<file path="src/rtl/miter_vector_sequencer.sv">
// Exhaustive equivalence-check sequencer: walks every input vector through
// two combinational circuits, compares their outputs after a settle delay and
// records the mismatch count plus the first failing vector and its diff.
module miter_vector_sequencer #(
    parameter int IN_W   = 12,
    parameter int OUT_W  = 4,
    parameter int SETTLE = 1
) (
    input  logic             clk,
    input  logic             rst_n,
    input  logic             start,
    input  logic             abort,
    input  logic             stop_on_fail,
    output logic [IN_W-1:0]  vec_o,
    input  logic [OUT_W-1:0] out_a_i,
    input  logic [OUT_W-1:0] out_b_i,
    output logic             busy,
    output logic             done,
    output logic             pass,
    output logic [IN_W:0]    mismatch_cnt,
    output logic [IN_W-1:0]  fail_vec,
    output logic [OUT_W-1:0] fail_diff
);

    typedef enum logic [1:0] {
        ST_IDLE,
        ST_SETTLE,
        ST_CHECK,
        ST_DONE
    } state_t;

    // Settle counter is 4 bits: SETTLE is limited to 1..15.
    localparam logic [3:0] SETTLE_LD = 4'(SETTLE);

    state_t           state_q;
    state_t           state_d;
    logic [3:0]       settle_cnt;
    logic             stop_lat;
    logic [OUT_W-1:0] diff;
    logic             mismatch;
    logic             last_vec;

    assign diff     = out_a_i ^ out_b_i;
    assign mismatch = |diff;
    assign last_vec = &vec_o;

    // busy/done come straight from the state register, so they can never
    // both be high and are both low only in IDLE.
    assign busy = (state_q == ST_SETTLE) || (state_q == ST_CHECK);
    assign done = (state_q == ST_DONE);

    // State register.
    always_ff @(posedge clk) begin
        if (!rst_n) begin
            state_q <= ST_IDLE;
        end else begin
            state_q <= state_d;
        end
    end

    // Next-state logic; abort only matters while a run is active.
    always_comb begin
        state_d = state_q;
        case (state_q)
            ST_IDLE, ST_DONE: begin
                if (start) state_d = ST_SETTLE;
            end
            ST_SETTLE: begin
                if (abort)                 state_d = ST_IDLE;
                else if (settle_cnt == 4'd1) state_d = ST_CHECK;
            end
            ST_CHECK: begin
                if (abort)                      state_d = ST_IDLE;
                else if (mismatch && stop_lat)  state_d = ST_DONE;
                else if (last_vec)              state_d = ST_DONE;
                else                            state_d = ST_SETTLE;
            end
            default: state_d = ST_IDLE;
        endcase
    end

    // Vector bus, settle counter and result capture; all frozen on abort.
    always_ff @(posedge clk) begin
        if (!rst_n) begin
            vec_o        <= '0;
            mismatch_cnt <= '0;
            fail_vec     <= '0;
            fail_diff    <= '0;
            pass         <= 1'b0;
            stop_lat     <= 1'b0;
            settle_cnt   <= '0;
        end else begin
            case (state_q)
                ST_IDLE, ST_DONE: begin
                    if (start) begin
                        vec_o        <= '0;
                        mismatch_cnt <= '0;
                        fail_vec     <= '0;
                        fail_diff    <= '0;
                        pass         <= 1'b0;
                        stop_lat     <= stop_on_fail;
                        settle_cnt   <= SETTLE_LD;
                    end
                end
                ST_SETTLE: begin
                    if (!abort) settle_cnt <= settle_cnt - 4'd1;
                end
                ST_CHECK: begin
                    if (!abort) begin
                        if (mismatch) begin
                            mismatch_cnt <= mismatch_cnt + {{IN_W{1'b0}}, 1'b1};
                            if (mismatch_cnt == '0) begin
                                fail_vec  <= vec_o;
                                fail_diff <= diff;
                            end
                        end
                        if (state_d == ST_SETTLE) begin
                            vec_o      <= vec_o + {{(IN_W-1){1'b0}}, 1'b1};
                            settle_cnt <= SETTLE_LD;
                        end
                        // Final verdict includes this cycle's comparison.
                        if (state_d == ST_DONE) begin
                            pass <= !mismatch && (mismatch_cnt == '0);
                        end
                    end
                end
                default: ;
            endcase
        end
    end

endmodule

</file>
<file path="config.mk">
export PLATFORM = ihp-sg13g2
export DESIGN_NAME = miter_vector_sequencer
export DESIGN_NICKNAME = d
export VERILOG_FILES = /design/src/rtl/miter_vector_sequencer.sv
export SDC_FILE = /design/constraint.sdc
export NUM_CORES = 1
export LEC_CHECK = 0
export BUFFER_PORTS_ARGS = -buffer_cell sg13g2_buf_2
export CORE_MARGIN = 30
export CORE_UTILIZATION = 50
export CTS_CLUSTER_DIAMETER = 200
export DETAILED_ROUTE_END_ITERATION = 10
export GPL_ROUTABILITY_DRIVEN = 0
export MAX_ROUTING_LAYER = Metal4
export PLACE_DENSITY = 0.75
export SLEW_MARGIN = 10
export SYNTH_ARGS = -nofsm -noshare
export SYNTH_HDL_FRONTEND = slang
export SYNTH_SLANG_ARGS = --single-unit
</file>
<file path="constraint.sdc">
create_clock -name clk -period 1.2 [get_ports clk]
set_input_delay 0.12 -clock clk [delete_from_list [all_inputs] [get_ports clk]]
set_output_delay 0.12 -clock clk [all_outputs]
set_load 0.005 [all_outputs]
</file>
== Word level (Yosys, flattened, before mapping) ==
Index checks and enable logic that the tools add are counted.
Word-level totals
  word-level logic and storage cells: 74
  input port bits: 13
  output and inout bits: 44
  flip-flop bits (word level): 49
Cells by class
  $add $sub $neg: 3
  reduce and logical (&&, ||, !) cells: 16
  equal/unequal tests: 13
  bitwise logic cells: 1
  multiplexer cells: 33
Operator list (count)
  $mux W12: 6
  $pmux W12 S2: 2
  $mux W13: 3
  $mux W4: 8
  $pmux W13 S2: 1
  $reduce_and A4 Y1: 4
  $add A13 B1 Y13 const B: 1
  $logic_not A13 Y1: 1
  $add A12 B1 Y12 const B: 1
  $mux W2: 6
  $pmux W4 S3: 1
  $reduce_and A12 Y1: 1
  $ne A2 B2 Y1 const B: 4
  $pmux W4 S2: 1
  $eq A2 B2 Y1 const B: 3
  $ne A2 B1 Y1 const B: 3
  $pmux W2 S3: 1
  $reduce_and A5 Y1: 1
  $eq A2 B1 Y1 const B: 2
  $eq A4 B1 Y1 const B: 1
  $reduce_or A4 Y1: 1
  $sub A4 B1 Y4 const B: 1
  $xor A4 B4 Y4: 1
  $mux W1: 3
  other kinds (8): 9

== Depth between registers and ports, before layout ==
Gate-level depths: netlist of run 1.
  word-level depth: 10
  gate-level depth with buffers: 9
  depth with buffers taken out: 6

== Least setup slack after synthesis of run 1 ==
No wires, ideal clock.
  path kind: register to register
  start: register vec_o[0]
  end: register vec_o[7]
  buffers on the path: 0
  setup time: 0.127 ns
  cell stages (with the launch flop): 7
  arrival: 1.166 ns
  required time: 1.073 ns
  path slack: -0.092 ns
  cells stage by stage: dfrbpq_1 nand4_1 nor3_1 a22oi_1 nand3b_1 mux2_1 a21oi_1
On the way
  cells in the longest elaborated chain, start to end: 8
  elaborated cells on any way between the ends: 12
  classes of those cells: 1 x add/sub; 2 x eq/ne; 7 x mux; 2 x reduce/logical
Ends and longest elaborated chain
  from (decl): RTL line 14  | output logic [IN_W-1:0] vec_o,
  from (signal assigned): RTL line 118  | vec_o <= vec_o + {{(IN_W-1){1'b0}}, 1'b1};
  $reduce_and A12 Y1: RTL line 45  | assign last_vec = &vec_o;
  $mux W2: RTL line 75  | else if (last_vec) state_d = ST_DONE;
  $mux W2: RTL line 74  | else if (mismatch && stop_lat) state_d = ST_DONE;
  $mux W2: RTL line 73  | if (abort) state_d = ST_IDLE;
  $pmux W2 S3: RTL line 64  | case (state_q)
  $eq A2 B1 Y1: RTL line 117  | if (state_d == ST_SETTLE) begin
  $ne A2 B1 Y1 (no source line)
  $reduce_and A4 Y1 (no source line)
Several ways; a longest one is shown, not always the timed one. The select of a mux whose other input is x is not followed.
A chain may end at the register's enable or synchronous reset.

== Worst setup path after layout of run 1 ==
  start: register state_q[0]
  end: register vec_o[2]
On the way
  cells in the longest elaborated chain, start to end: 6
  elaborated cells on any way between the ends: 16
  classes of those cells: 7 x eq/ne; 5 x mux; 4 x reduce/logical
Ends and longest elaborated chain
  from (decl): RTL line 35  | state_t state_q;
  from (signal assigned): RTL line 57  | state_q <= state_d;
  $eq A2 B2 Y1 (tied with other cells): RTL line 64, 93
  $reduce_or A2 Y1 or $mux W2 (tied branches): RTL line 64, 93, 69
  $pmux W2 S3: RTL line 64
  $eq A2 B1 Y1: RTL line 117
  $ne A2 B1 Y1 (no source line)
  $reduce_and A4 Y1 (no source line)
Several ways; a longest one is shown, not always the timed one.

==> results of run 1 <==
[synth_stat cells]
master / n
a21o_1: 10
a21oi_1: 20
a21oi_2: 1
a221oi_1: 8
a22oi_1: 19
and2_1: 11
and3_1: 2
and4_1: 2
buf_1: 6
buf_2: 3
buf_8: 2
dfrbpq_1: 49
inv_1: 14
inv_2: 1
mux2_1: 5
nand2_1: 15
nand2_2: 1
nand2b_1: 5
nand3_1: 6
nand3b_1: 1
nand4_1: 9
nor2_1: 37
nor2_2: 2
nor2b_1: 5
nor3_1: 7
nor4_1: 7
o21ai_1: 12
or2_1: 1
or3_1: 1
or4_1: 3
tiehi: 1
xnor2_1: 2
xor2_1: 12
[cell type report]
| class | count | area [sq um] | share of cell area [%] |
|---|---|---|---|
| multi-input combinational | 204 | 2190 | 33.31 |
| inverter | 15 | 85.28 | 1.297 |
| tie | 49 | 355.6 | 5.408 |
| clock inverter | 7 | 38.10 | 0.5795 |
| sequential | 49 | 2420 | 36.81 |
| timing repair buffer | 157 | 1355 | 20.61 |
| clock buffer | 9 | 130.6 | 1.987 |
[worst max-delay path, stage by stage (launching register included)]
cell	delay, ps
dfrbpq_2	210
or2_1	110
a21o_1	160
and2_1	100
a221oi_1	140
buf_2	140
buf_1	90
a21oi_2	60
a21o_1	120
[per-stage QoR]
step                      util [%]  cells
final                        72.12    490
after CTS                    69.79    480
after global routing         72.12    490
after floorplan                  -    328
after detailed placement     66.91    456
after global placement       66.91    456
[state kept, by name, summed over array words and instances (netlist names)]
register,cells
vec_o,12
settle_cnt,4
fail_diff,4
stop_lat,1
fail_vec,12
state_q,2
mismatch_cnt,13
pass,1
[path summary, 6_finish.rpt]
kind | startpoint | to | slack (ps)
setup reg to reg | state_q[0] | vec_o[2] | -50
hold reg to reg | pass | pass | 320
hold / removal | stop_on_fail | stop_lat | 150
setup / recovery | state_q[0] | vec_o[2] | -50
[logic make-up (layout without fill, tap and decap cells)]
logic type,after synthesis,after routing,synth area share (%)
simple gates,115,115,21.89
mux,5,5,1.938
compound gates,70,70,16.10
buf+inv,26,188,4.301
xor+xnor,14,14,4.340
other cells,1,49,0.1550
flops,49,49,51.27
[timing repair]
item                                    in CTS  in global routing
endpoints found under the setup margin      24                 41
setup buffers                                8                 12
gates resized for setup                      5                 33
hold endpoints to repair                     0                  0
pin swaps                                   11                 21
[cell usage in the layout, fill, tap and decap left out, types with 12 or more instances in the layout]
cell type | synthesis | final
a21oi_1 | 20 | 13
a22oi_1 | 19 | 19
buf_1 | 6 | 76
buf_2 | 3 | 75
dfrbpq_1 | 49 | 38
inv_1 | 14 | 20
nand2_1 | 15 | 14
nor2_1 | 37 | 33
o21ai_1 | 12 | 12
tiehi | 1 | 49
xor2_1 | 12 | 12
[per-layer routing]
layer / routed length, microns / track usage (%)
Metal2: 6208 / 16.12
Metal3: 4424 / 8.674
Metal4: 464 / 0.1678
Metal5: 0 / -
[power by group through the flow]
stage / Combinational (uW) / Clock (uW) / Sequential, uW
final: 271 / 664 / 2230
after global routing: 297 / 750 / 2220
after CTS: 247 / 693 / 2220
after detailed placement: 231 / 0 / 2260
after global placement: 225 / 0 / 2260
after floorplan: 135 / 0 / 2260
==> metrics.txt, run 1 <==
Peak VDD IR=0.006697 V; sequential power share=70.4%; Sw Ratio=about 17%; Die Width=156.8 microns; CTS max path bufs=2; # nets final=498; first-pass detailed-route iteration total=4; fin. max-slew vios=0; CTS root buf=buf_4; leakage power=approximately 0.19 uW; Cell Rows=25; hold path cells=3; DRC Markers=0; # port buffers=56; crit path time final=1247 ps; total of max-cap violations=0; worst-skew pair later-pin latency=between 200 and 250 ps; initial antenna violation count=0; combinational power share=under 10%; vias per cell=5.339; worst hold path class=input pin to flip-flop; P&R area growth vs syn=40.41%; Placement Setup Slack=-146.2 ps; Post-Syn Area per Cell=approximately 17 sq um; Worst-path clk slew=around 50 ps; share of cells above drive strength 1=roughly a quarter; synthesized flop and latch total=49; f_max=0.8022 GHz; pin count of the biggest net entering global routing=9; H-Tree Depth=3; Clock Skews=roughly 3.8 ps; relative slew slack=about nine tenths; yosys warns=1; CP Data Arrival Time=between 1000 and 1500 ps; Post-DP HPWL=~8700 microns; worst setup margin=-46.53 ps; required time of the critical path=1320 ps; CP endpoint kind=flip-flop; largest area contributor in the netlist=dfrbpq_1; Synth Cell Area=0.004683 sq mm; post-route cell area=about 0.0066 sq mm; failing checks=setup timing; P_sw=about 530 uW; floorplan core area=0.009117 sq mm; Tot Pwr=roughly 3200 uW; first-pass GRT wire length=16,580 microns; DRT antenna net count=0; Antenna Cells=0; clock power share=21.0%; # Taps=0; Worst Setup Start Kind=flip-flop; Final TNS setup=-199.9 ps; CP max FO=6; Total GRT Usage=under 10%; Initial Util=between 50% and 60%; CTS tree=built; Die H=between 150 and 200 microns; R2R cell count=8; Filler cells=457; share of the clock period used by the worst path=103.9%; Netlist cell types=33; TritonCTS Sinks=49; P per Cell Area=480.9 mW/mm^2; initial DRC count=between 100 and 150; Vias=2,616; kind of critical path=flip-flop to flip-flop; RSZ-0062 raised after global routing=true; Area contributors post-synth=dfrbpq_1 (51%), nor2_1 (5.7%), a22oi_1 (4.4%); total I/O pin count=57; WHS=between 100 and 150 ps; CTS hold repair buffers=0; DR WL/cell=approximately 23 microns; vias in the first global route=about 2,600; final hold violations=0; Syn Inst Count=280; die area=0.02458 sq mm; Synth top area share=between 50% and 60%; worst slew pin tran=263.8 ps; Setup Viol. Count Final=5; pins over their fanout limit=0; DP Area=0.006100 sq mm; Inserted Clock Buffers=9; Pint=2630 uW; status=finished, violations left; total grt overflow=0; sequential fraction of the synthesis area=between 50% and 60%; Detailed Route WL=about 11,000 microns
(Power assumes the default switching activity.)
==> run 2, diff against run 1 <==
- PLACE_DENSITY: 0.75 -> not set
- PLACE_DENSITY_LB_ADDON: not set -> 0.08
==> run 2 against run 1 <==
The flow still finishes with violations (setup timing). First-iteration DRC count rose by 96%. Count of clock-buffer cells in the layout did not move. Worst setup slack improved by 3.0 ps. Maximum frequency rose by 0.24%. Final cell count rose by 3.5%. Power barely moved. Combinational power barely moved. Clock power barely moved. Clock skew rose by 1.5 ps. Sequential cell count did not move. Sequential share of layout area fell by 0.89 points. Sequential power barely moved. Critical endpoint is now vec_o[4]. Largest power group unchanged.
==> metrics.txt, run 2 (same netlist as run 1, synthesis figures left out) <==
required time of the critical path=1280 ps (-40 ps); CP startpoint=vec_o[1]; die area=0.02458 sq mm (unchanged); most frequent cells in the layout=buf_1 (93), buf_2 (72), tiehi (49); vias per cell=5.343 (about the same); CTS tree=built; fin. max-slew vios=0 (unchanged); # Taps=0 (unchanged); WHS=154.1 ps (+7.428 ps); CTS hold repair buffers=0 (unchanged); P per Cell Area=470.7 mW/mm^2 (-2.1%); Vias=2,709 (+3.6%); kind of critical path=flip-flop to flip-flop; Post-DP HPWL=9013 microns (+3.6%); most common cell after layout, fill and taps aside=buf_1; Die Width=156.8 microns (unchanged); Worst path most repeated cell=buf_2; DRT antenna net count=0 (unchanged); Pint=2635 uW (+0.21%); RR Startpoint=vec_o[1]; Detailed Route WL=11,250 microns (+1.4%); # nets final=515 (+3.4%); leakage power=0.1867 uW (-2.1%); slowest CP cell=dfrbpq_2; CP endpoint kind=flip-flop; register area=0.002415 sq mm (-0.22%); Inserted Clock Buffers=9 (unchanged); CP bufs+invs=3 (+1); Die H=156.8 microns (unchanged); share of the clock period used by the worst path=103.6% (-0.25 points); RSZ-0062 raised after global routing=true; worst-skew pair later-pin latency=230 ps (about the same); Cell Rows=25 (unchanged); f_max=0.8041 GHz (+0.24%); HP Start=stop_on_fail; Initial Util=51.36% (unchanged); placed insts=474 (+3.9%); flip-flop count of the largest register after layout=13 (unchanged); # port buffers=56 (unchanged); P&R area growth vs syn=43.55%; first-pass detailed-route iteration total=4 (unchanged); status=finished, violations left; CTS root buf=buf_4; critical path depth in cells=9 (+1); Worst Setup Start Kind=flip-flop; total of max-cap violations=0 (unchanged); final hold violations=0 (unchanged); Peak VDD IR=0.006951 V (+3.8%); max incr delay on CP=190 ps (-20 ps); CP Data Arrival Time=1320 ps (-50 ps); clock power share=21.0% (about the same); hold path cells=3 (unchanged); Placement Setup Slack=-114.8 ps (+31.42 ps); CP max FO=4 (-2); worst-path cell chain=nand4_1 -> buf_2 -> nor3_2 -> buf_2 -> a21oi_2 -> buf_2 -> o21ai_1 -> nand2_1 -> a221oi_1; Antenna Cells=0 (unchanged); R2R cell count=9 (+1); Filler cells=445 (-2.6%); Final Non-Filler Cells=507 (+3.5%); initial antenna violation count=0 (unchanged); DR WL/cell=22.20 microns (-2.0%); CTS max path bufs=2 (unchanged); relative slew slack=92.45% (+3.0 points); combinational power share=8.6% (about the same); multi-input logic area=0.002195 sq mm (+0.25%); pin count of the biggest net entering global routing=9 (unchanged); Worst-path clk slew=50 ps (about the same); share of cells above drive strength 1=25.25% (-0.88 points); floorplan core area=0.009117 sq mm (unchanged); first-pass GRT wire length=17,220 microns (+3.8%); crit path time final=1244 ps (-2.955 ps); Sw Ratio=16.72% (-0.10 points); DRC Markers=0 (unchanged); total grt overflow=0 (unchanged); Total GRT Usage=8.585% (+0.23 points); P_sw=529.0 uW (-0.52%); Final TNS setup=-163.0 ps (+36.96 ps); worst hold path class=input pin to flip-flop; r2r setup slk=-40 ps (about the same); total I/O pin count=57 (unchanged); H-Tree Depth=3 (unchanged); TritonCTS Sinks=49 (unchanged); Clock Skews=5.266 ps (+1.483 ps); worst slew pin tran=189.4 ps (-74.40 ps); initial DRC count=216 (+96%); pins over their fanout limit=0 (unchanged); top cell family by delay on the critical path=buffers and inverters; Setup Viol. Count Final=8 (+3); worst setup margin=-43.58 ps (+2.955 ps); failing checks=setup timing; Top reg by flops=mismatch_cnt; Largest regs=mismatch_cnt: 13 flops, fail_vec: 12 flops, vec_o: 12 flops; sequential power share=70.4% (about the same); vias in the first global route=2,773 (+6.5%)
run 2: power by group through the flow:
stage / registers [uW] / clock network (uW) / logic (uW)
detailed placement: 2260 / 0 / 238
global route: 2220 / 745 / 299
floorplan: 2260 / 0 / 135
CTS: 2230 / 688 / 249
finish: 2230 / 665 / 273
global placement: 2260 / 0 / 232
run 2: layout make-up:
cell class	instances	area share (%)
Sequential cell	49	35.92
Timing Repair Buffer	174	22.38
Tie cell	49	5.290
Inverter	15	1.242
Clock inverter	7	0.5668
Multi-Input combinational cell	204	32.66
Clock buffer	9	1.943
run 2: routing by layer:
metal   vias to the layer above  wire [microns]  GRT usage (%)
Metal4                        0             397        0.03728
Metal3                       72            4570          9.121
Metal5                        -               0              -
Metal2                     1195            6286          16.44
Metal1                     1442               -              -
run 2: worst min-delay path, stage by stage:
cell and delay, ps:
buf_2 60, mux2_1 110, and2_1 70
run 2: worst paths after layout:
path | endpoint
setup reg to reg | vec_o[4]
setup / recovery | vec_o[4]
hold reg to reg | pass
hold / removal | stop_lat
run 2: metrics by stage:
stage	cell area (sq um)	power (uW)	util [%]
detailed placement	6240	2497	68.44
global placement	6240	2490	68.44
floorplan	5046	2391	-
finish	6722	3164	73.73
CTS	6508	3163	71.38
global route	6722	3268	73.73
run 2: repair_timing:
action,4_1_cts,5_1_grt
resized for setup,9,30
pin swaps,14,36
setup buffers,6,11
cloned,0,0
setup endpoints to repair,33,45
==> run 3, diff against run 2 <==
==> constraint.sdc (replaced) <==
create_clock -name clk -period 1.2 [get_ports clk]
set_input_delay 0.06 -clock clk [delete_from_list [all_inputs] [get_ports clk]]
set_output_delay 0.06 -clock clk [all_outputs]
set_load 0.005 [all_outputs]
==> run 3 against run 2 <==
The flow still finishes with violations (setup timing). Design area down 0.84%. Combinational power up 2%. Register-to-register slack worse by 20 ps. Worst setup slack worse by 20 ps. First-iteration DRC count down 62%. Power up 0.13%. Sequential cell count unchanged. Clock power about the same.
==> metrics.txt, run 3 (same netlist as run 1, synthesis figures left out) <==
share of the clock period used by the worst path=105.3% (+1.7 points); # nets final=508 (-1.4%); floorplan core area=0.009117 sq mm (unchanged); hold path cells=3 (unchanged); CTS root buf=buf_4; Worst Hold Path EP=stop_lat; most frequent cells in the layout=buf_1 (85), buf_2 (73), tiehi (49); # port buffers=56 (unchanged); CP max FO=6 (+2); Inserted Clock Buffers=9 (unchanged); Setup Viol. Count Final=8 (unchanged); DRT antenna net count=0 (unchanged); # Taps=0 (unchanged); total grt overflow=0 (unchanged); Die H=156.8 microns (unchanged); Clock Skews=3.385 ps (-1.881 ps); failing checks=setup timing; crit path time final=1263 ps (+19.83 ps); CTS tree=built; relative slew slack=92.59% (+0.14 points); status=finished, violations left; fin. max-slew vios=0 (unchanged); Antenna Cells=0 (unchanged); kind of critical path=flip-flop to flip-flop; required time of the critical path=1320 ps (+40 ps); HP Start=stop_on_fail; first-pass detailed-route iteration total=6 (+2); Final TNS setup=-335.7 ps (-172.7 ps); final hold violations=0 (unchanged); R2R cell count=9 (unchanged); f_max=0.7915 GHz (-1.6%); Initial Util=51.36% (unchanged); max incr delay on CP=230 ps (+40 ps); Die Width=156.8 microns (unchanged); Top reg by flops=mismatch_cnt; DR WL/cell=22.12 microns (-0.37%); most common cell after layout, fill and taps aside=buf_1; Detailed Route WL=11,060 microns (-1.7%); initial antenna violation count=0 (unchanged); vias per cell=5.314 (-0.55%); Peak VDD IR=0.005100 V (-27%); RR Startpoint=state_q[0]; RSZ-0062 raised after global routing=true; Worst Setup Start Kind=flip-flop; TritonCTS Sinks=49 (unchanged); slowest CP cell=dfrbpq_2; CP Data Arrival Time=1390 ps (+70 ps); Largest regs=mismatch_cnt: 13 flops, fail_vec: 12 flops, vec_o: 12 flops; share of cells above drive strength 1=24.80% (-0.45 points); pins over their fanout limit=0 (unchanged); worst-path cell chain=nor2b_2 -> and2_1 -> a221oi_1 -> buf_2 -> a221oi_1 -> buf_2 -> buf_4 -> a21oi_2 -> a21o_1; Post-DP HPWL=8630 microns (-4.2%); P per Cell Area=475.3 mW/mm^2 (+0.98%); H-Tree Depth=3 (unchanged); Worst-path clk slew=50 ps (about the same); flip-flop count of the largest register after layout=13 (unchanged); Worst R2R End=vec_o[8]; total I/O pin count=57 (unchanged); worst hold path class=input pin to flip-flop; DRC Markers=0 (unchanged); vias in the first global route=2,803 (+1.1%); Cell Rows=25 (unchanged); worst slew pin tran=185.8 ps (-3.556 ps); CP startpoint=state_q[0]; die area=0.02458 sq mm (unchanged); total of max-cap violations=0 (unchanged); CP endpoint kind=flip-flop; CTS max path bufs=2 (unchanged); first-pass GRT wire length=16,960 microns (-1.5%); worst setup margin=-63.41 ps (-19.83 ps); final core occ=73.11% (-0.62 points); leakage power=0.1867 uW (about the same); r2r setup slk=-60 ps (-20 ps); worst-skew pair later-pin latency=230 ps (about the same); Vias=2,657 (-1.9%); initial DRC count=82 (-62%); P&R area growth vs syn=42.35%; pin count of the biggest net entering global routing=9 (unchanged); CTS hold repair buffers=0 (unchanged); Total GRT Usage=8.381% (-0.20 points); WHS=89.46 ps (-64.60 ps)
[run 3: changes by cell type in the layout (fill, tap and decap cells not counted), moves of 2 or more]
| cell | delta |
|---|---|
| buf_1 | -8 |
| a21oi_1 | -2 |
| nand2_2 | -3 |
| a21oi_2 | +2 |
| nand2_1 | +3 |
| dfrbpq_2 | -2 |
| dfrbpq_1 | +2 |
[run 3: report_power, final]
part | internal (uW) | switching (uW)
clock network | 294 | 369
logic | 122 | 156
registers | 2220 | 8.11
[run 3: metal layers]
layer | track usage, % | routed length [microns] | vias up
Metal5 | - | 0 | -
Metal4 | 0 | 290 | 0
Metal3 | 9.568 | 4721 | 36
Metal2 | 15.23 | 6046 | 1193
Metal1 | - | - | 1428
[run 3: through the flow]
stage,cells,area (sq um),setup WS [ps],power (uW)
floorplan,328,5046,-48.79,2391
global placement,471,6216,-65.68,2493
detailed placement,471,6216,-97.67,2499
CTS,495,6532,-49.77,3173
global route,500,6666,-121.5,3276
finish,500,6666,-63.41,3169
[run 3: how the worst max path moves through the flow]
stage,cells after the start,endpoint,slack [ps]
CTS,8,vec_o[1],-50
finish,9,vec_o[8],-60
global route,9,vec_o[2],-120
global placement,9,fail_vec[6],-70
floorplan,7,mismatch_cnt[8],-50
detailed placement,9,fail_vec[8],-100
[run 3: critical path: cells and delay by family, from the launching register on]
family	cells	cell delay, ps
buffers and inverters	3	340
AOI/OAI and AO/OA	4	360
DFF	1	230
and+or+nand+nor	2	240
[run 3: what timing repair did]
action / in CTS / in global routing
gates resized for setup: 10 / 24
setup endpoints to repair: 25 / 40
pin swaps: 9 / 19
setup buffers: 9 / 5
[run 3: layout make-up]
cell class / count / area, sq um
fill: 445 / 2451
sequential: 49 / 2411
multi-input combinational: 204 / 2192
timing repair buffer: 167 / 1455
tie: 49 / 355.6
clock buffer: 9 / 130.6
inverter: 15 / 83.46
clock inverter: 7 / 38.10
